The PDK used here is ASAP7 with modified .lib files: the timing, capacitance and power values were changed, while the .lef, .gds and wire RC files are unchanged. All results below are for the modified .lib, and differ from what the original PDK gives.

**config.mk**
```make
export PLATFORM = asap7
export DESIGN_NAME = btn_bank_ctrl
export DESIGN_NICKNAME = d
export VERILOG_FILES = /design/src/rtl/btn_bank_ctrl.sv
export SDC_FILE = /design/constraint.sdc
export NUM_CORES = 1
export LEC_CHECK = 0
export CORE_ASPECT_RATIO = 0.9
export CORE_MARGIN = 1.5
export CORE_UTILIZATION = 40
export CORNER = WC
export CTS_CLUSTER_DIAMETER = 40
export DETAILED_ROUTE_END_ITERATION = 10
export DONT_BUFFER_PORTS = 1
export GPL_TIMING_DRIVEN = 0
export PLACE_DENSITY = 0.69
export SLEW_MARGIN = 20
export SYNTH_ARGS = -nofsm -noshare
export SYNTH_HDL_FRONTEND = slang
export SYNTH_SLANG_ARGS = --single-unit
export TNS_END_PERCENT = 1
export WC_NLDM_LIB_FILES = /design/modified/asap7sc7p5t_AO_RVT_SS_nldm_211120.lib /design/modified/asap7sc7p5t_INVBUF_RVT_SS_nldm_220122.lib /design/modified/asap7sc7p5t_OA_RVT_SS_nldm_211120.lib /design/modified/asap7sc7p5t_SIMPLE_RVT_SS_nldm_211120.lib /design/modified/asap7sc7p5t_SEQ_RVT_SS_nldm_220123.lib
```
**constraint.sdc**
```tcl
# times in ps, capacitances in fF
create_clock -name clk -period 1080 [get_ports clk]
set_input_delay 162 -clock clk [delete_from_list [all_inputs] [get_ports clk]]
set_output_delay 162 -clock clk [all_outputs]
set_load 1 [all_outputs]
```
**src/rtl/btn_bank_ctrl.sv**
```systemverilog
// btn_bank_ctrl: front-panel button bank for the bicycle helper.
// N_BTN independent toggle/momentary channels plus an up/down pair that steps
// a saturating rate level. Every raw input is synchronised, polarity-normalised
// and debounced locally. Optional auto-repeat on the up/down pair is enabled
// with the BTN_AUTOREPEAT_EN macro.
module btn_bank_ctrl #(
  parameter int unsigned      N_BTN      = 4,
  parameter logic [N_BTN-1:0] ACT_LOW    = N_BTN'(4'b0100),
  parameter logic [N_BTN-1:0] MOMENTARY  = '0,
  parameter int unsigned      DB_CYCLES  = 1000000,
  parameter int unsigned      RATE_W     = 2,
  parameter int unsigned      RATE_MAX   = 3,
  parameter int unsigned      REP_DELAY  = 25000000,
  parameter int unsigned      REP_PERIOD = 10000000
) (
  input  logic              clk,
  input  logic              rst,
  input  logic [N_BTN-1:0]  btn_in,
  input  logic              up_btn,
  input  logic              down_btn,
  output logic [N_BTN-1:0]  state,
  output logic [N_BTN-1:0]  tick,
  output logic [RATE_W-1:0] rate,
  output logic              rate_lim
);

  // Channels 0..N_BTN-1 are general buttons, N_BTN is up, N_BTN+1 is down.
  localparam int unsigned    N_IN  = N_BTN + 2;
  localparam int unsigned    CNT_W = $clog2(DB_CYCLES);
  localparam logic [N_IN-1:0] POL  = {2'b00, ACT_LOW};
  localparam int unsigned    UP    = N_BTN;
  localparam int unsigned    DN    = N_BTN + 1;

  // Reject configurations the datapath cannot represent.
  if (N_BTN < 1 || N_BTN > 16 || DB_CYCLES < 2 || RATE_MAX < 1 ||
      RATE_MAX > ((1 << RATE_W) - 1) || REP_DELAY < 1 || REP_PERIOD < 1) begin : g_bad_cfg
    $error("btn_bank_ctrl: illegal parameter combination");
  end

  logic [N_IN-1:0]   raw_c;
  logic [N_IN-1:0]   norm_c;
  logic [N_IN-1:0]   press_c;
  logic [N_IN-1:0]   sync1_q, sync2_q;
  logic [N_IN-1:0]   stable_q, prev_q;
  logic [CNT_W-1:0]  cnt_q [N_IN];
  logic [N_BTN-1:0]  tick_q, state_q;
  logic [RATE_W-1:0] rate_q, rate_d;
  logic              rate_lim_q;
  logic              up_step_c, dn_step_c;

  assign raw_c   = {down_btn, up_btn, btn_in};
  assign norm_c  = sync2_q ^ POL;
  assign press_c = stable_q & ~prev_q;

  // Synchronise raw inputs; reset to the idle raw level so nothing looks pressed.
  always_ff @(posedge clk) begin
    if (rst) begin
      sync1_q <= POL;
      sync2_q <= POL;
    end else begin
      sync1_q <= raw_c;
      sync2_q <= sync1_q;
    end
  end

  // Debounce: a new level must persist DB_CYCLES evaluations before it is accepted.
  always_ff @(posedge clk) begin
    if (rst) begin
      stable_q <= '0;
      prev_q   <= '0;
      for (int i = 0; i < int'(N_IN); i++) cnt_q[i] <= '0;
    end else begin
      prev_q <= stable_q;
      for (int i = 0; i < int'(N_IN); i++) begin
        if (norm_c[i] == stable_q[i]) begin
          cnt_q[i] <= '0;
        end else if (cnt_q[i] == CNT_W'(DB_CYCLES - 1)) begin
          stable_q[i] <= norm_c[i];
          cnt_q[i]    <= '0;
        end else begin
          cnt_q[i] <= cnt_q[i] + CNT_W'(1);
        end
      end
    end
  end

  // Channel outputs: tick on press, then toggle (or follow the debounced level).
  always_ff @(posedge clk) begin
    if (rst) begin
      tick_q  <= '0;
      state_q <= '0;
    end else begin
      tick_q <= press_c[N_BTN-1:0];
      for (int i = 0; i < int'(N_BTN); i++) begin
        if (MOMENTARY[i]) begin
          state_q[i] <= stable_q[i];
        end else if (tick_q[i]) begin
          state_q[i] <= ~state_q[i];
        end
      end
    end
  end

`ifdef BTN_AUTOREPEAT_EN
  localparam int unsigned REP_MAX = (REP_DELAY > REP_PERIOD) ? REP_DELAY : REP_PERIOD;
  localparam int unsigned REP_W   = $clog2(REP_MAX + 1);

  logic [REP_W-1:0] rep_cnt_q [2];
  logic [1:0]       rep_first_q;
  logic [1:0]       rep_step_c;
  logic [1:0]       held_c;
  logic [1:0]       pair_press_c;

  assign held_c       = stable_q[DN:UP];
  assign pair_press_c = press_c[DN:UP];

  // Repeat step fires once after REP_DELAY of holding, then every REP_PERIOD.
  always_comb begin
    rep_step_c = '0;
    for (int j = 0; j < 2; j++) begin
      if (held_c[j] && !pair_press_c[j]) begin
        if (rep_first_q[j]) rep_step_c[j] = (rep_cnt_q[j] == REP_W'(REP_DELAY - 1));
        else                rep_step_c[j] = (rep_cnt_q[j] == REP_W'(REP_PERIOD - 1));
      end
    end
  end

  // Repeat timers restart on every press and clear on release.
  always_ff @(posedge clk) begin
    if (rst) begin
      rep_first_q <= '1;
      for (int j = 0; j < 2; j++) rep_cnt_q[j] <= '0;
    end else begin
      for (int j = 0; j < 2; j++) begin
        if (!held_c[j] || pair_press_c[j]) begin
          rep_cnt_q[j]   <= '0;
          rep_first_q[j] <= 1'b1;
        end else if (rep_step_c[j]) begin
          rep_cnt_q[j]   <= '0;
          rep_first_q[j] <= 1'b0;
        end else begin
          rep_cnt_q[j] <= rep_cnt_q[j] + REP_W'(1);
        end
      end
    end
  end

  assign up_step_c = press_c[UP] | rep_step_c[0];
  assign dn_step_c = press_c[DN] | rep_step_c[1];
`else
  assign up_step_c = press_c[UP];
  assign dn_step_c = press_c[DN];
`endif

  // Next rate: saturating step, simultaneous up and down cancel.
  always_comb begin
    rate_d = rate_q;
    if (up_step_c && !dn_step_c && rate_q != RATE_W'(RATE_MAX)) begin
      rate_d = rate_q + RATE_W'(1);
    end else if (dn_step_c && !up_step_c && rate_q != '0) begin
      rate_d = rate_q - RATE_W'(1);
    end
  end

  // Rate and its limit flag update together.
  always_ff @(posedge clk) begin
    if (rst) begin
      rate_q     <= '0;
      rate_lim_q <= 1'b1;
    end else begin
      rate_q     <= rate_d;
      rate_lim_q <= (rate_d == '0) || (rate_d == RATE_W'(RATE_MAX));
    end
  end

  assign state    = state_q;
  assign tick     = tick_q;
  assign rate     = rate_q;
  assign rate_lim = rate_lim_q;

endmodule
```
**asap7_excerpts/config.mk**
```make
# From asap7/config.mk (excerpt)
# A value set with ?= is a default, which the design's own settings replace.
export DONT_USE_CELLS          = *x1p*_ASAP7* *xp*_ASAP7*
export DONT_USE_CELLS          += SDF* ICG*
export PLACE_DENSITY ?= 0.60
export MIN_ROUTING_LAYER       ?= M2
export MIN_CLK_ROUTING_LAYER   ?= M4
export MAX_ROUTING_LAYER       ?= M7
```
**asap7_excerpts/tech.lef**
```lef
# From asap7/lef/asap7_tech_1x_201209.lef (excerpt)
LAYER M2
  TYPE ROUTING ;
  DIRECTION HORIZONTAL ;
  WIDTH 0.018 ;
  PITCH 0.045 0.036 ;
END M2
LAYER M3
  TYPE ROUTING ;
  DIRECTION VERTICAL ;
  PITCH 0.036 ;
  WIDTH 0.018 ;
END M3
LAYER M4
  TYPE ROUTING ;
  DIRECTION HORIZONTAL ;
  PITCH 0.048 ;
  WIDTH 0.024 ;
END M4
LAYER M5
  TYPE ROUTING ;
  DIRECTION VERTICAL ;
  PITCH 0.048 ;
  WIDTH 0.024 ;
END M5
LAYER M6
  TYPE ROUTING ;
  DIRECTION HORIZONTAL ;
  PITCH 0.064 ;
  WIDTH 0.032 ;
END M6
LAYER M7
  TYPE ROUTING ;
  DIRECTION VERTICAL ;
  PITCH 0.064 ;
  WIDTH 0.032 ;
  TYPE ROUTING ;
  DIRECTION VERTICAL ;
END M7
# From asap7/lef/asap7sc7p5t_28_R_1x_220121a.lef (excerpt)
SITE asap7sc7p5t
  CLASS CORE ;
  SIZE 0.054 BY 0.270 ;
END asap7sc7p5t
```
**asap7_excerpts/setRC.tcl**
```tcl
# From asap7/setRC.tcl (excerpt)
# kohm/um and fF/um, for estimates until the routed wires are extracted.
set_layer_rc -layer M2 -resistance 4.62311E-02 -capacitance 1.84542E-01
set_layer_rc -layer M3 -resistance 3.63251E-02 -capacitance 1.53955E-01
set_layer_rc -layer M4 -resistance 2.03083E-02 -capacitance 1.89434E-01
set_layer_rc -layer M5 -resistance 1.93005E-02 -capacitance 1.71593E-01
set_layer_rc -layer M6 -resistance 1.18619E-02 -capacitance 1.76146E-01
set_layer_rc -layer M7 -resistance 1.25311E-02 -capacitance 1.47030E-01
set_wire_rc -signal -resistance 3.23151E-02 -capacitance 1.73323E-01
set_wire_rc -clock -resistance 5.13971E-02 -capacitance 1.44549E-01
```
**asap7_excerpts/modified/cells.lib**
```liberty
/* modified .lib: these are not the original PDK's values */
/* Excerpt of the modified library that the flow read. Cells: for some kinds of gate, the type with
   the most instances after synthesis of run 1. It also covers part of the worst setup path after
   synthesis of run 1. Delay tables are given for some arcs of that path, cut to the rows and
   columns near its slews and loads. Where several tables fit an arc's edges, the slowest sets its
   delay; tables that set no delay on this path are left out. Further tables are examples, with
   their first few index points only. Units and nominal conditions, the same in each file, are given
   once. Other cells, attributes and tables are omitted. */
/* /design/modified/asap7sc7p5t_AO_RVT_SS_nldm_211120.lib (modified) */
library (asap7sc7p5t_AO_RVT_SS_nldm_211120) {
  delay_model : table_lookup;
  capacitive_load_unit (1,ff);
  leakage_power_unit : "1pW";
  time_unit : "1ps";
  voltage_unit : "1V";
  nom_voltage : 0.63;
  lu_table_template (delay_template_7x7_x1) {
    variable_1 : input_net_transition;
    variable_2 : total_output_net_capacitance;
  }
  cell (AO21x1_ASAP7_75t_R) {
    area : 0.08748;
    leakage_power () {
      value : 797.785;
    }
    pin (Y) {
      direction : output;
      function : "(A1 * A2) + (B)";
      timing () {
        related_pin : "A1";
        timing_sense : positive_unate;
        timing_type : combinational;
        cell_rise (delay_template_7x7_x1) {
          index_1 ("5, 10");
          index_2 ("0.72, 1.44, 2.88");
          values ( \
            "47.3437, 57.4181, 75.9791", \
            "49.7664, 59.8468, 78.4051" \
          );
        }
      }
    }
    pin (A1) {
      direction : input;
      capacitance : 0.627697;
    }
    pin (A2) {
      direction : input;
      capacitance : 0.644467;
    }
    pin (B) {
      direction : input;
      capacitance : 0.645552;
    }
  }
}
/* /design/modified/asap7sc7p5t_INVBUF_RVT_SS_nldm_220122.lib (modified) */
library (asap7sc7p5t_INVBUF_RVT_SS_nldm_211120) {
  lu_table_template (delay_template_7x7_x1) {
    variable_1 : input_net_transition;
    variable_2 : total_output_net_capacitance;
  }
  cell (BUFx2_ASAP7_75t_R) {
    area : 0.0729;
    leakage_power () {
      value : 1093.82;
    }
    pin (Y) {
      direction : output;
      function : "A";
    }
    pin (A) {
      direction : input;
      capacitance : 0.511565;
    }
  }
  cell (BUFx3_ASAP7_75t_R) {
    area : 0.08748;
    pin (Y) {
      direction : output;
      function : "A";
      timing () {
        related_pin : "A";
        timing_sense : positive_unate;
        timing_type : combinational;
        cell_fall (delay_template_7x7_x1) {
          index_1 ("40, 80");
          index_2 ("2.88, 5.76");
          values ( \
            "51.3122, 58.5199", \
            "65.1772, 72.7005" \
          );
        }
      }
    }
    pin (A) {
      direction : input;
      capacitance : 0.593584;
    }
  }
  cell (INVx1_ASAP7_75t_R) {
    area : 0.04374;
    leakage_power () {
      value : 318.221;
    }
    pin (Y) {
      direction : output;
      function : "!A";
      timing () {
        related_pin : "A";
        timing_sense : negative_unate;
        timing_type : combinational;
        cell_rise (delay_template_7x7_x1) {
          index_1 ("5, 10");
          index_2 ("0.72, 1.44");
          values ( \
            "12.7181, 18.7178", \
            "14.983, 21.0241" \
          );
        }
      }
    }
    pin (A) {
      direction : input;
      capacitance : 0.567191;
    }
  }
}
/* /design/modified/asap7sc7p5t_OA_RVT_SS_nldm_211120.lib (modified) */
library (asap7sc7p5t_OA_RVT_SS_nldm_211120) {
  lu_table_template (delay_template_7x7_x1) {
    variable_1 : input_net_transition;
    variable_2 : total_output_net_capacitance;
  }
  cell (OAI21x1_ASAP7_75t_R) {
    area : 0.11664;
    leakage_power () {
      value : 897.329;
    }
    pin (Y) {
      direction : output;
      function : "(!A1 * !A2) + (!B)";
      timing () {
        related_pin : "A1";
        timing_sense : negative_unate;
        timing_type : combinational;
        cell_rise (delay_template_7x7_x1) {
          index_1 ("5, 10, 20");
          index_2 ("0.72, 1.44, 2.88");
          values ( \
            "22.517, 29.4846, 43.2057", \
            "24.6191, 31.5536, 45.3733", \
            "29.1271, 36.079, 49.9241" \
          );
        }
      }
    }
    pin (A1) {
      direction : input;
      capacitance : 1.37784;
    }
    pin (A2) {
      direction : input;
      capacitance : 1.17165;
    }
    pin (B) {
      direction : input;
      capacitance : 1.56453;
    }
  }
}
/* /design/modified/asap7sc7p5t_SIMPLE_RVT_SS_nldm_211120.lib (modified) */
library (asap7sc7p5t_SIMPLE_RVT_SS_nldm_211120) {
  lu_table_template (delay_template_7x7_x1) {
    variable_1 : input_net_transition;
    variable_2 : total_output_net_capacitance;
  }
  power_lut_template (power_template_7x7_x1) {
    variable_1 : input_transition_time;
    variable_2 : total_output_net_capacitance;
  }
  cell (AND2x2_ASAP7_75t_R) {
    area : 0.08748;
    pin (Y) {
      direction : output;
      function : "(A * B)";
      timing () {
        related_pin : "B";
        timing_sense : positive_unate;
        timing_type : combinational;
        cell_rise (delay_template_7x7_x1) {
          index_1 ("20, 40, 80");
          index_2 ("1.44, 2.88, 5.76");
          values ( \
            "46.336, 54.3257, 68.447", \
            "55.2078, 63.165, 77.2553", \
            "68.1997, 76.3918, 90.7524" \
          );
        }
      }
    }
    pin (A) {
      direction : input;
      capacitance : 0.59517;
    }
    pin (B) {
      direction : input;
      capacitance : 0.652216;
    }
  }
  cell (AND3x1_ASAP7_75t_R) {
    area : 0.08748;
    leakage_power () {
      value : 753.9;
    }
    pin (Y) {
      direction : output;
      function : "(A * B * C)";
      internal_power () {
        related_pin : "C";
        rise_power (power_template_7x7_x1) {
          index_1 ("5, 10");
          index_2 ("0.72, 1.44");
          values ( \
            "0.100964, 0.104716", \
            "0.0985542, 0.102223" \
          );
        }
      }
    }
    pin (A) {
      direction : input;
      capacitance : 0.729728;
    }
    pin (B) {
      direction : input;
      capacitance : 0.679807;
    }
    pin (C) {
      direction : input;
      capacitance : 0.678756;
    }
  }
  cell (NAND2x1_ASAP7_75t_R) {
    area : 0.08748;
    leakage_power () {
      value : 428.358;
    }
    pin (Y) {
      direction : output;
      function : "(!A) + (!B)";
      timing () {
        related_pin : "A";
        timing_sense : negative_unate;
        timing_type : combinational;
        cell_rise (delay_template_7x7_x1) {
          index_1 ("5, 10, 20");
          index_2 ("0.72, 1.44");
          values ( \
            "30.4943, 40.1637", \
            "33.8439, 43.5962", \
            "41.0508, 50.744" \
          );
        }
      }
      internal_power () {
        related_pin : "B";
        rise_power (power_template_7x7_x1) {
          index_1 ("5, 10");
          index_2 ("0.72, 1.44, 2.88");
          values ( \
            "0.154834, 0.159677, 0.1632", \
            "0.148475, 0.154539, 0.158739" \
          );
        }
      }
    }
    pin (A) {
      direction : input;
      capacitance : 1.18387;
    }
    pin (B) {
      direction : input;
      capacitance : 1.18329;
    }
  }
  cell (NOR2x1_ASAP7_75t_R) {
    area : 0.08748;
    leakage_power () {
      value : 730.366;
    }
    pin (Y) {
      direction : output;
      function : "(!A * !B)";
      timing () {
        related_pin : "A";
        timing_sense : negative_unate;
        timing_type : combinational;
        cell_rise (delay_template_7x7_x1) {
          index_1 ("5, 10");
          index_2 ("0.72, 1.44");
          values ( \
            "16.3153, 21.7559", \
            "18.2249, 23.7058" \
          );
        }
      }
    }
    pin (A) {
      direction : input;
      capacitance : 1.3633;
    }
    pin (B) {
      direction : input;
      capacitance : 1.3857;
    }
  }
  cell (OR3x1_ASAP7_75t_R) {
    area : 0.08748;
    leakage_power () {
      value : 745.079;
    }
    pin (Y) {
      direction : output;
      function : "(A) + (B) + (C)";
    }
    pin (A) {
      direction : input;
      capacitance : 0.543687;
    }
    pin (B) {
      direction : input;
      capacitance : 0.505794;
    }
    pin (C) {
      direction : input;
      capacitance : 0.50631;
    }
  }
  cell (OR5x1_ASAP7_75t_R) {
    area : 0.11664;
    pin (Y) {
      direction : output;
      function : "(A) + (B) + (C) + (D) + (E)";
      timing () {
        related_pin : "D";
        timing_sense : positive_unate;
        timing_type : combinational;
        cell_fall (delay_template_7x7_x1) {
          index_1 ("20, 40, 80");
          index_2 ("2.88, 5.76");
          values ( \
            "139.98, 167.791", \
            "145.028, 172.857", \
            "153.718, 181.524" \
          );
        }
      }
    }
    pin (A) {
      direction : input;
      capacitance : 0.478227;
    }
    pin (B) {
      direction : input;
      capacitance : 0.430392;
    }
    pin (C) {
      direction : input;
      capacitance : 0.428862;
    }
    pin (D) {
      direction : input;
      capacitance : 0.430129;
    }
    pin (E) {
      direction : input;
      capacitance : 0.466953;
    }
  }
  cell (XOR2x2_ASAP7_75t_R) {
    area : 0.16038;
    leakage_power () {
      value : 2073.66;
    }
    pin (Y) {
      direction : output;
      function : "(A * !B) + (!A * B)";
      timing () {
        related_pin : "B";
        timing_sense : negative_unate;
        timing_type : combinational;
        when : "A";
        cell_rise (delay_template_7x7_x1) {
          index_1 ("80, 160, 320");
          index_2 ("1.44, 2.88");
          values ( \
            "139.676, 151.579", \
            "167.693, 179.731", \
            "205.868, 217.896" \
          );
        }
      }
    }
    pin (A) {
      direction : input;
      capacitance : 1.14379;
    }
    pin (B) {
      direction : input;
      capacitance : 1.21656;
    }
  }
}
/* /design/modified/asap7sc7p5t_SEQ_RVT_SS_nldm_220123.lib (modified) */
library (asap7sc7p5t_SEQ_RVT_SS_nldm_220123) {
  lu_table_template (delay_template_7x7) {
    variable_1 : input_net_transition;
    variable_2 : total_output_net_capacitance;
  }
  power_lut_template (passive_power_template_7x1) {
    variable_1 : input_transition_time;
  }
  cell (DFFHQNx1_ASAP7_75t_R) {
    area : 0.2916;
    leakage_power () {
      value : 1951.91;
    }
    pin (QN) {
      direction : output;
      function : "IQN";
      timing () {
        related_pin : "CLK";
        timing_sense : non_unate;
        timing_type : rising_edge;
        cell_fall (delay_template_7x7) {
          index_1 ("5, 10, 20");
          index_2 ("2.88, 5.76");
          values ( \
            "168.916, 204.52", \
            "172.323, 207.937", \
            "179.072, 214.7" \
          );
        }
      }
    }
    pin (CLK) {
      direction : input;
      capacitance : 0.625293;
      internal_power () {
        when : "(!D * !QN)";
        fall_power (passive_power_template_7x1) {
          index_1 ("5, 10");
          values ( \
            "0.406172, 0.404279" \
          );
        }
      }
    }
    pin (D) {
      direction : input;
      capacitance : 0.734616;
    }
    ff (IQN,IQNN) {
      clocked_on : "CLK";
      next_state : "!D";
    }
  }
}
```
# results with the modified .lib
Word-level counts from Yosys, hierarchy flattened
Memory sizes are Yosys's and may differ from the RTL's.
Cells that the tools add are included.
{"block": "totals", "mem_bits_rw": 120, "memories": 1, "out_inout_bits": 11, "wordCells": 173, "mem_bits_ro": 0, "register_bits": 35, "latch_bits": 0}
{"memory": "cnt_q", "words": 6, "width": 20, "read_ports": 6, "rd_ports_with_merged_regs": 0, "write_ports": 6, "line": "45", "text": "logic [CNT_W-1:0] cnt_q [N_IN];"}
{"block": "op_classes", "div": 0, "mul": 0, "order_cmp": 0, "muxes": 88, "shifts": 0, "addsub": 8, "bitwise_logic": 31, "n_reduce_logical": 15, "n_eq_ne": 14}
{"op": "$mux W20", "n": 18}
{"op": "$add A20 B1 Y20 const B", "n": 6}
{"op": "$eq A20 B20 Y1 const B", "n": 6}
{"op": "$mux W1", "n": 68}
{"op": "$or A1 B1 Y1", "n": 18}
{"op": "$reduce_and A2 Y1", "n": 6}
{"op": "$not A1 Y1", "n": 11}
{"op": "$and A6 B6 Y6", "n": 1}
{"op": "$eq A1 B1 Y1", "n": 6}
{"op": "$not A6 Y6", "n": 1}
{"op": "$logic_and A1 B1 Y1", "n": 4}
{"op": "$mux W2", "n": 2}
{"op": "$add A2 B1 Y2 const B", "n": 1}
{"op": "$eq A2 B2 Y1 const B", "n": 1}
{"op": "$logic_not A1 Y1", "n": 2}
{"op": "$logic_not A2 Y1", "n": 1}
{"op": "$ne A2 B2 Y1 const B", "n": 1}
{"op": "$reduce_bool A2 Y1", "n": 1}
{"op": "$sub A2 B1 Y2 const B", "n": 1}
{"op": "$logic_or A1 B1 Y1", "n": 1}

Longest topological paths before layout
Gate-level depths: netlist of run 1.
{"block": "depth", "ltp_word": 9, "mapped_depth": 8}

Least setup slack after synthesis of run 1
OpenSTA, ideal clock, no wires.
{"block": "synth_path", "path_kind": "register to register", "startpoint": "memory cnt_q[1][0] (netlist bit)", "endpoint": "memory cnt_q[1][16] (netlist bit)", "path_buffers": 1, "arrival_ps": 816.1, "setup_ps": 56.1, "path_stages_with_launch": 7, "path_slack_ps": 207.8, "cell_sequence": "DFFHQNx1 OR5x1 BUFx3 OR5x1 OR5x1 XOR2x2 AND2x2"}
{"element": "from (decl)", "line": "45"}

Cells and area after synthesis of run 1, for the excerpt's cell types
{"cell_type": "DFFHQNx1", "n": 155, "total_area_um2": 45.198}
{"cell_type": "AND3x1", "n": 96, "total_area_um2": 8.398}
{"cell_type": "NAND2x1", "n": 86, "total_area_um2": 7.523}
{"cell_type": "OR3x1", "n": 44, "total_area_um2": 3.849}
{"cell_type": "AND2x2", "n": 40, "total_area_um2": 3.499}
{"cell_type": "INVx1", "n": 33, "total_area_um2": 1.443}
{"cell_type": "XOR2x2", "n": 27, "total_area_um2": 4.330}
{"cell_type": "OAI21x1", "n": 22, "total_area_um2": 2.566}
{"cell_type": "BUFx2", "n": 21, "total_area_um2": 1.531}
{"cell_type": "OR5x1", "n": 16, "total_area_um2": 1.866}
{"cell_type": "NOR2x1", "n": 15, "total_area_um2": 1.312}
{"cell_type": "BUFx3", "n": 5, "total_area_um2": 0.437}
{"cell_type": "AO21x1", "n": 3, "total_area_um2": 0.262}
{"cell_type": "types not in the excerpt (15)", "n": 105, "total_area_um2": 11.562}
{"cell_type": "all cells", "n": 668, "total_area_um2": 93.779}

Cell delays on the worst setup path before layout of run 1
OpenSTA, ideal clock, no wires.
{"block": "synth_path_start", "path_kind": "register to register", "launch_clk_at_ps": 0.0}
{"cell_type": "DFFHQNx1", "arc": "CLK->QN", "edges": "rise->fall", "in_slew_ps": 0.0, "fanout": 5, "output_load_fF": 4.11, "arc_delay_ps": 180.7, "t_out_ps": 180.7}
{"cell_type": "OR5x1", "arc": "A->Y", "edges": "fall->fall", "in_slew_ps": 124.1, "fanout": 1, "output_load_fF": 0.59, "arc_delay_ps": 125.1, "t_out_ps": 305.8}
{"cell_type": "BUFx3", "arc": "A->Y", "edges": "fall->fall", "in_slew_ps": 40.9, "fanout": 6, "output_load_fF": 5.46, "arc_delay_ps": 58.1, "t_out_ps": 363.9}
{"cell_type": "OR5x1", "arc": "E->Y", "edges": "fall->fall", "in_slew_ps": 32.9, "fanout": 2, "output_load_fF": 1.02, "arc_delay_ps": 121.2, "t_out_ps": 485.1}
{"cell_type": "OR5x1", "arc": "D->Y", "edges": "fall->fall", "in_slew_ps": 47.8, "fanout": 3, "output_load_fF": 3.04, "arc_delay_ps": 148.3, "t_out_ps": 633.4}
{"cell_type": "XOR2x2", "arc": "B->Y", "edges": "fall->rise", "in_slew_ps": 80.3, "fanout": 1, "output_load_fF": 0.65, "arc_delay_ps": 133.3, "t_out_ps": 766.7}
{"cell_type": "AND2x2", "arc": "B->Y", "edges": "rise->rise", "in_slew_ps": 35.7, "fanout": 1, "output_load_fF": 0.73, "arc_delay_ps": 49.4, "t_out_ps": 816.1}
{"block": "synth_path_end", "arrival_ps": 816.1, "required_time_ps": 1023.9, "path_slack_ps": 207.8}

# results with the modified .lib
==> flow_summary.yaml, run 1 <==
status:
  status: "complete, no violations"
yosys:
  synth_top_area_share_pct: 48.20
  synth.most_common_cell: "DFFHQNx1"
  synth-simple-area-share_pct: 36.38
  yosys-top-cells-count: "155 x DFFHQNx1, 96 x AND3x1, 86 x NAND2x1, 44 x OR3x1, 40 x AND2x2"
  synth_cell_types: 28
  synthXorXnorAreaFrac_pct: 5.659
  synthCells: 668
  ys_seq_area_share_pct: 48.20
  synth_compound_area_share_pct: 5.815
  synthesis.area_um2: 93.78
  synth_largest_area_cell: "DFFHQNx1"
  async_reset_ff_share_pct: 0
  avgSynthCellArea_um2: 0.1404
  synth_seq_cells: 155
  ys.flop_type: "DFFHQNx1"
  synth_area_leaders: "DFFHQNx1 48%, AND3x1 9.0%, NAND2x1 8.0%"
  synth_comb_area_leader: "simple AND/OR/NAND/NOR gates"
  syn_nets: 676
  synthAdderAreaFrac_pct: 0
  synth_warnings: 1
global_routing:
  grt_pass1_vias: 5454
  gr-total-overflow: 0
  grt_max_degree: 17
  grt_pass1_wl_um: 2338
  grt_usage_pct: 5.136
routing:
  first_pass_iters: 3
  routed_wl_um: 1373
  viasPerCell: 6.982
  num_vias: 5662
  wire_per_inst_um: 1.693
  drc: 0
  antenna_left: 0
  drt-initial-drc-count: 131
critical_path:
  startpoint_type: "flip-flop"
  crit_end: "cnt_q[1][16]$_SDFF_PN0_"
  cpPeakStageDelay_ps: 209
  critPathMostFrequentCell: "OR5x1"
  reg2reg_from: "cnt_q[1][0]$_SDFF_PN0_"
  cp.required_ps: 1207
  end_kind: "flip-flop"
  rrSetupSlack_ps: 175
  critPathMaxFanout: 6
  r2r_cells: 6
  setup.worst_path.class: "reg2reg"
  startpoint: "cnt_q[1][0]$_SDFF_PN0_"
  crit_path_top_delay_cell: "DFFHQNx1"
  arrival_ps: 1032
  r2r_end: "cnt_q[1][16]$_SDFF_PN0_"
  cp_cell_sequence: "OR5x1 > BUFx3 > OR5x1 > OR5x1 > XOR2x2 > AND2x2"
floorplan:
  row_count: 53
  boundaryPins: 19
  die_h_um: 17.53
  core-area_um2: 230.3
  initial_utilization_pct: 40.72
  dieArea_um2: 335.4
  die_x_um: 19.14
sta:
  holdWs_ps: 21.77
  setup_viol: 0
  fin_crit_ps: 904.7
  fin_crit_sh_pct: 83.77
  maxSlewHeadroom_pct: 44.61
  hold_viol_final: 0
  rsz0062_at_grt: "false"
  tightestPinTransition_ps: 177.3
  slew_viol_final: 0
  fmax_mhz: 1105
  skew_ps: 11.97
  finalSetupTns_ps: 0
power_and_ir_drop:
  p_sw_w: 0.00006769
  p_sw_share_pct: 25.14
  ir_worst_vdd_v: 0.001370
  p_clk_share_pct: 53.2
  power_density_mw_per_mm2: 2620
  power_w: 0.0002692
  leakage_nw: 716.4
  p_comb_share_pct: 1.8
  seqPwrFrac_pct: 45.0
  p_int_w: 0.0002008
clock_tree:
  clk_pin_slew_ps: 36
  clock_sinks: 155
  ctsHoldBuffers: 6
  htree_levels: 4
  cts_tree: "done"
  cts_root_buf: "BUFx4"
  postCtsSetupRepairBufs: 0
  cts_buffer_depth: 2
  numCtsBuffers: 17
  clock_latency_ps: 168
  ctsResizeCount: 0
placed_design:
  gp_congestion: 0.5242
  dp.final_hpwl_um: 978.1
  io_buffers: 0
cells_and_area:
  fin_util_pct: 44.62
  drive_gt1_share_pct: 26.10
  multi_input_area_um2: 44.88
  area_growth_pct: 9.561
  n_fill_cell: 1021
  diodes: 0
  final_net_count: 701
  seq_area_um2: 45.20
flow_run:
  maxCapViolCount: 0
hold_path:
  hp-class: "in2reg"
  worstHoldStart: "down_btn"
==> power groups by stage <==
stage | logic, W | clock network (W) | registers [W]
6_report | 0.00000483 | 0.000143 | 0.000121
5_1_grt | 0.00000506 | 0.000149 | 0.000121
4_1_cts | 0.00000486 | 0.000145 | 0.000121
3_5_place_dp | 0.00000448 | 0 | 0.000126
3_3_place_gp | 0.00000443 | 0 | 0.000126
2_1_floorplan | 0.00000400 | 0 | 0.000126
==> critical path, delay by kind of cell (launching register included) <==
kind | cells | cell delay (ps)
DFF | 1 | 209
buffers and inverters | 1 | 60
and+or+nand+nor | 4 | 460
xor gates and xnor gates | 1 | 136
==> layer usage <==
layer	vias to the layer above	wire (um)	track usage [%]
M7	-	0	0
M6	0	0	0
M2	3076	590	11.61
M1	2339	-	-
M3	206	683	10.27
M5	0	28	1.673
M4	41	71	1.470
==> cell usage in the layout, fill, tap and decap left out, types with 18 or more instances in the layout <==
cell type,n
DFFHQNx1,155
AND3x1,96
NAND2x1,86
OR3x1,44
AND2x2,40
OR4x1,34
INVx1,33
OR2x2,31
BUFx2,27
XOR2x2,27
OAI21x1,22
BUFx10,18
==> worst min-delay path by stage <==
stage                                  to  slack [ps]  cells past startpoint
global route        sync1_q[0]$_SDFF_PP0_          11                      2
detailed placement  sync2_q[4]$_SDFF_PP0_         144                      1
finish              sync1_q[5]$_SDFF_PP0_          22                      2
CTS                 sync1_q[3]$_SDFF_PP0_          17                      2
global placement    sync2_q[0]$_SDFF_PP0_         141                      1
floorplan           sync2_q[0]$_SDFF_PP0_         140                      1
==> state kept, by name, indices dropped and copies added, names as in the netlist <==
signal,count
state,4
sync1_q,6
tick,4
rate,2
sync2_q,6
prev_q,6
cnt_q,120
rate_lim,1
stable_q,6
==> per-stage QoR <==
| stage | cell area [um2] | setup WS (ps) | cells |
|---|---|---|---|
| 2_1_floorplan | 93.78 | 207.8 | 668 |
| 3_3_place_gp | 96.87 | 187.8 | 774 |
| 3_5_place_dp | 96.87 | 179.4 | 774 |
| 4_1_cts | 102.7 | 173.1 | 811 |
| 5_1_grt | 102.7 | 151.9 | 811 |
| 6_report | 102.7 | 175.3 | 811 |
==> final cells by class <==
cell class / instances / area share [%]
Clock buffer: 21 / 3.846
Multi-Input combinational cell: 452 / 43.68
Sequential cell: 155 / 43.99
Tap cell: 106 / 3.008
Buffer: 28 / 2.200
Timing Repair Buffer: 6 / 0.4257
Clock inverter: 10 / 1.447
Inverter: 33 / 1.405
==> cell families (layout without fill, tap and decap cells) <==
| group | count (synthesis) | in the layout |
|---|---|---|
| AO/OA/AOI/OAI | 45 | 45 |
| XOR/XNOR | 33 | 33 |
| buffers and inverters | 61 | 98 |
| flip-flops | 155 | 155 |
| AND/OR/NAND/NOR | 374 | 374 |
Power figures use the tool's default switching activity.
==> run 2, diff against run 1 <==
- PLACE_DENSITY: 0.69 -> 0.71
- clock period: 1080 -> 790 ps (I/O delays scaled with it)
# results with the modified .lib
==> flow_summary.yaml, run 2 (synthesized netlist as in run 1, its figures left out) <==
critical_path:
  end_kind: "flip-flop"
  setup.worst_path.class: "reg2reg"
  critPathMostFrequentCell: "OR5x1"
  path_delay_family: "simple AND/OR/NAND/NOR gates"
  cp_cell_sequence: "OR5x1 > BUFx3 > OR5x1 > OR5x1 > XOR2x2 > AND2x2"
  rrSetupSlack_ps: -13
  arrival_ps: 929
  path_buf_inv: 1
  critPathMaxFanout: 6
  cpPeakStageDelay_ps: 160
  startpoint_type: "flip-flop"
  crit_path_top_delay_cell: "DFFHQNx1"
  cp.required_ps: 917
floorplan:
  initial_utilization_pct: 40.72
  dieArea_um2: 335.4
  die_h_um: 17.53
  row_count: 53
  die_x_um: 19.14
  boundaryPins: 19
  core-area_um2: 230.3
global_routing:
  grt_pass1_vias: 5322
  use_m2_pct: 12.51
  use_m3_pct: 9.114
  gr-total-overflow: 0
  grt_max_degree: 17
  use_m4_pct: 1.736
  grt_usage_pct: 5.060
  busiest_layer: "M2"
  grt_pass1_wl_um: 2293
cells_and_area:
  postLayoutCellArea_um2: 107.2
  n_fill_cell: 1094
  mostFrequentLayoutCells: "155 x DFFHQNx1, 96 x AND3x1, 86 x NAND2x1"
  drive_gt1_share_pct: 30.61
  area_growth_pct: 14.32
  final_common_cell: "DFFHQNx1"
  diodes: 0
  final_net_count: 743
  top_register: "cnt_q"
  largest_reg_flops: 120
  stdcell_count: 854
power_and_ir_drop:
  power_density_mw_per_mm2: 3508
  leakage_nw: 764.1
  seqPwrFrac_pct: 43.9
  p_sw_share_pct: 26.06
  p_comb_share_pct: 2.0
  power_w: 0.0003761
  p_int_w: 0.0002773
  p_sw_w: 0.00009801
  ir_worst_vdd_v: 0.001933
  p_clk_share_pct: 54.1
routing:
  drc: 0
  viasPerCell: 6.555
  routed_wl_um: 1336
  first_pass_iters: 4
  wire_per_inst_um: 1.564
  antenna_left: 0
  drt-initial-drc-count: 153
  num_vias: 5598
sta:
  skew_ps: 14.18
  slew_viol_final: 0
  tightestPinTransition_ps: 172.7
  rsz0062_at_grt: "true"
  setup_viol: 6
  hold_viol_final: 0
  fmax_mhz: 1246
  fin_crit_sh_pct: 101.6
  fin_crit_ps: 802.6
  holdWs_ps: 9.816
  setup_slack_ps: -12.62
  maxSlewHeadroom_pct: 46.03
status:
  status: "finished with violations"
  violations: "negative setup slack"
clock_tree:
  htree_levels: 4
  cts_tree: "done"
  clock_sinks: 155
  clock_latency_ps: 170
  cts_buffer_depth: 2
  numCtsBuffers: 17
  cts_root_buf: "BUFx4"
  clk_pin_slew_ps: 37
hold_path:
  hp-class: "in2reg"
placed_design:
  gp_congestion: 0.5259
  dp_cells: 774
  placed_area_um2: 96.87
  io_buffers: 0
  dp.final_hpwl_um: 898.3
flow_run:
  maxCapViolCount: 0
==> run 2: cell types whose count changed in the layout (fill, tap and decap cells not counted), moves of 3 or more <==
cell and delta:
CKINVDCx8 +3, AND2x4 +3, AND2x2 -3, BUFx3 +9, BUFx2 +32, INVx5 -4
==> run 2: what timing repair did <==
| item | 4_1_cts | 5_1_grt |
|---|---|---|
| hold endpoints to repair | 6 | 1 |
| hold buffers | 12 | 1 |
| setup buffers | 34 | 2 |
| endpoints found under the setup margin | 66 | 34 |
| resized for setup | 8 | 6 |
| gates cloned | 0 | 0 |
| pin swaps | 16 | 10 |
==> run 2: area by class of cell <==
class                           count  area, um2  share of cell area, %
Sequential cell                   155      45.20                  42.16
Multi-Input combinational cell    452      45.08                  42.05
Clock buffer                       21      3.951                  3.686
Timing Repair Buffer               49      3.645                  3.400
Tap cell                          106      3.091                  2.883
Clock inverter                     11      2.479                  2.312
Buffer                             27      2.318                  2.162
Inverter                           33      1.443                  1.346
==> run 2: routing by layer <==
layer	share of wire (%)	wire length [um]	vias up
M6	0	0	0
M5	1.9	26	0
M3	45	596	139
M4	4.6	62	22
M7	0	0	-
M1	-	-	2424
M2	49	650	3013
==> run 2: worst min-delay path, stage by stage <==
cell	delay, ps
BUFx2	30
AND2x2	40
BUFx2	36
==> run 2: final timing paths <==
check / from / to / cells past startpoint
min: down_btn / sync1_q[5]$_SDFF_PP0_ / 3
min reg2reg: sync1_q[3]$_SDFF_PP0_ / sync2_q[3]$_SDFF_PP0_ / 1
max reg2reg: cnt_q[1][0]$_SDFF_PN0_ / cnt_q[1][16]$_SDFF_PN0_ / 6
max: cnt_q[1][0]$_SDFF_PN0_ / cnt_q[1][16]$_SDFF_PN0_ / 6
==> run 2: power groups by stage <==
| stage | clock (W) | sequential [W] | combinational [W] |
|---|---|---|---|
| 4_1_cts | 0.000206 | 0.000165 | 0.00000750 |
| 6_report | 0.000204 | 0.000165 | 0.00000755 |
| 5_1_grt | 0.000212 | 0.000165 | 0.00000795 |
| 2_1_floorplan | 0 | 0.000172 | 0.00000531 |
| 3_5_place_dp | 0 | 0.000172 | 0.00000602 |
| 3_3_place_gp | 0 | 0.000172 | 0.00000599 |
==> run 2: through the flow <==
step           utilization, %  setup WS (ps)  TNS, ps
2_1_floorplan               -         -64.22   -624.5
3_3_place_gp            42.07         -92.78    -2198
3_5_place_dp            42.07         -89.24    -2212
4_1_cts                 46.39         -9.061   -49.10
5_1_grt                 46.56         -36.24   -276.6
6_report                46.56         -12.62   -40.31
==> run 3, diff against run 2 <==
- PLACE_DENSITY: 0.71 -> 0.69
- TNS_END_PERCENT: 1 -> 10
- clock period: 790 -> 960 ps (I/O delays scaled with it)
# results with the modified .lib
==> flow_summary.yaml, run 3 (synthesized netlist as in run 1, its figures left out) <==
status:
  status: "complete, no violations"
cells_and_area:
  area_growth_pct: 9.950
  largest_reg_flops: 120
  final_net_count: 706
  mostFrequentLayoutCells: "155 x DFFHQNx1, 96 x AND3x1, 86 x NAND2x1"
  diodes: 0
  final_common_cell: "DFFHQNx1"
  top_register: "cnt_q"
  drive_gt1_share_pct: 26.62
sta:
  skew_ps: 11.87
  slew_viol_final: 0
  finalSetupTns_ps: 0
  maxSlewHeadroom_pct: 44.81
  fmax_mhz: 1105
  setup_viol: 0
  hold_viol_final: 0
  fin_crit_ps: 904.8
  fin_crit_sh_pct: 94.25
  tightestPinTransition_ps: 176.6
  rsz0062_at_grt: "false"
clock_tree:
  numCtsBuffers: 17
  clock_sinks: 155
  ctsResizeCount: 0
  htree_levels: 4
  cts_tree: "done"
  postCtsSetupRepairBufs: 0
  clk_pin_slew_ps: 36
  cts_buffer_depth: 2
  cts_root_buf: "BUFx4"
  clock_latency_ps: 168
critical_path:
  arrival_ps: 1033
  reg2reg_from: "cnt_q[1][0]$_SDFF_PN0_"
  startpoint_type: "flip-flop"
  path_delay_family: "simple AND/OR/NAND/NOR gates"
  r2r_cells: 6
  critPathMaxFanout: 6
  setup.worst_path.class: "reg2reg"
  crit_path_top_delay_cell: "DFFHQNx1"
  critPathMostFrequentCell: "OR5x1"
  r2r_end: "cnt_q[1][16]$_SDFF_PN0_"
  end_kind: "flip-flop"
  rrSetupSlack_ps: 55
  cp_cell_sequence: "OR5x1 > BUFx3 > OR5x1 > OR5x1 > XOR2x2 > AND2x2"
  cpPeakStageDelay_ps: 209
  cp.required_ps: 1088
  path_buf_inv: 1
hold_path:
  min_to: "sync1_q[2]$_SDFF_PP1_"
  whs_path_depth: 2
  hp-class: "in2reg"
  worstHoldStart: "btn_in[2]"
routing:
  antenna_left: 0
  first_pass_iters: 4
  drt-initial-drc-count: 134
  viasPerCell: 6.925
  num_vias: 5651
  drc: 0
  routed_wl_um: 1374
  wire_per_inst_um: 1.684
power_and_ir_drop:
  power_density_mw_per_mm2: 2939
  power_w: 0.0003030
  ir_worst_vdd_v: 0.001541
  leakage_nw: 719.8
global_routing:
  grt_pass1_wl_um: 2343
  grt_pass1_vias: 5481
  grt_usage_pct: 5.146
  gr-total-overflow: 0
  grt_max_degree: 17
placed_design:
  gp_congestion: 0.5242
  io_buffers: 0
  dp.final_hpwl_um: 978.1
flow_run:
  maxCapViolCount: 0
floorplan:
  die_x_um: 19.14
  die_h_um: 17.53
  dieArea_um2: 335.4
  row_count: 53
  initial_utilization_pct: 40.72
  core-area_um2: 230.3
  boundaryPins: 19
-- run 3: changes by cell type in the layout (fill, tap and decap cells not counted) --
cell          previous run  this run
BUFx6f                   3         2
INVx6                    4         3
CKINVDCx8                4         1
BUFx3                   16         7
OR3x2                    1         0
INVx5                    0         4
OR4x1                   33        34
CKINVDCx5p33             2         1
AND2x4                   3         0
AND2x2                  37        40
OR3x1                   43        44
OR4x2                    1         0
BUFx2                   59        32
-- run 3: routing by layer --
metal  global-route usage [%]  wire (um)  vias up
M1                          -          -     2349
M2                      11.60        587     3053
M3                      10.32        681      214
M4                      1.470         76       35
M5                      1.673         28        0
M6                          0          0        0
M7                          0          0        -
-- run 3: where the power goes --
group | internal [W] | switching [W] | leakage [nW]
sequential | 0.000135 | 0.000000688 | 244
combinational | 0.00000244 | 0.00000282 | 420
clock | 0.0000885 | 0.0000726 | 55.7
-- run 3: through the flow --
step                      setup slack [ps]  hold slack, ps  utilization [%]  std cells  area [um2]
after CTS                            53.12          0.7169            44.71        814       103.0
final                                55.19           16.90            44.78        816       103.1
after floorplan                      87.83           139.8                -        668       93.78
after global placement               67.81           141.2            42.07        774       96.87
after detailed placement             59.37           143.5            42.07        774       96.87
after global routing                 31.95           7.016            44.78        816       103.1
-- run 3: how the worst max path moves through the flow --
| stage | cells past startpoint | slack, ps | startpoint | end |
|---|---|---|---|---|
| 6_report | 6 | 55 | cnt_q[1][0]$_SDFF_PN0_ | cnt_q[1][16]$_SDFF_PN0_ |
| 5_1_grt | 6 | 32 | cnt_q[1][0]$_SDFF_PN0_ | cnt_q[1][16]$_SDFF_PN0_ |
| 4_1_cts | 6 | 53 | cnt_q[1][0]$_SDFF_PN0_ | cnt_q[1][16]$_SDFF_PN0_ |
| 3_5_place_dp | 6 | 59 | cnt_q[1][0]$_SDFF_PN0_ | cnt_q[1][16]$_SDFF_PN0_ |
| 3_3_place_gp | 6 | 68 | cnt_q[1][0]$_SDFF_PN0_ | cnt_q[1][16]$_SDFF_PN0_ |
| 2_1_floorplan | 6 | 88 | cnt_q[1][0]$_SDFF_PN0_ | cnt_q[1][16]$_SDFF_PN0_ |
-- run 3: area by class of cell --
type | count | area, um2
buffer | 28 | 2.260
clock buffer | 21 | 3.951
clock inverter | 10 | 1.487
fill | 1022 | 127.2
inverter | 33 | 1.443
multi-input combinational | 452 | 44.88
sequential | 155 | 45.20
tap | 106 | 3.091
timing repair buffer | 11 | 0.8019
-- run 3: timing repair --
item,CTS,global route
endpoints found under the hold margin,6,2
hold buffers,9,2
endpoints found under the setup margin,0,0
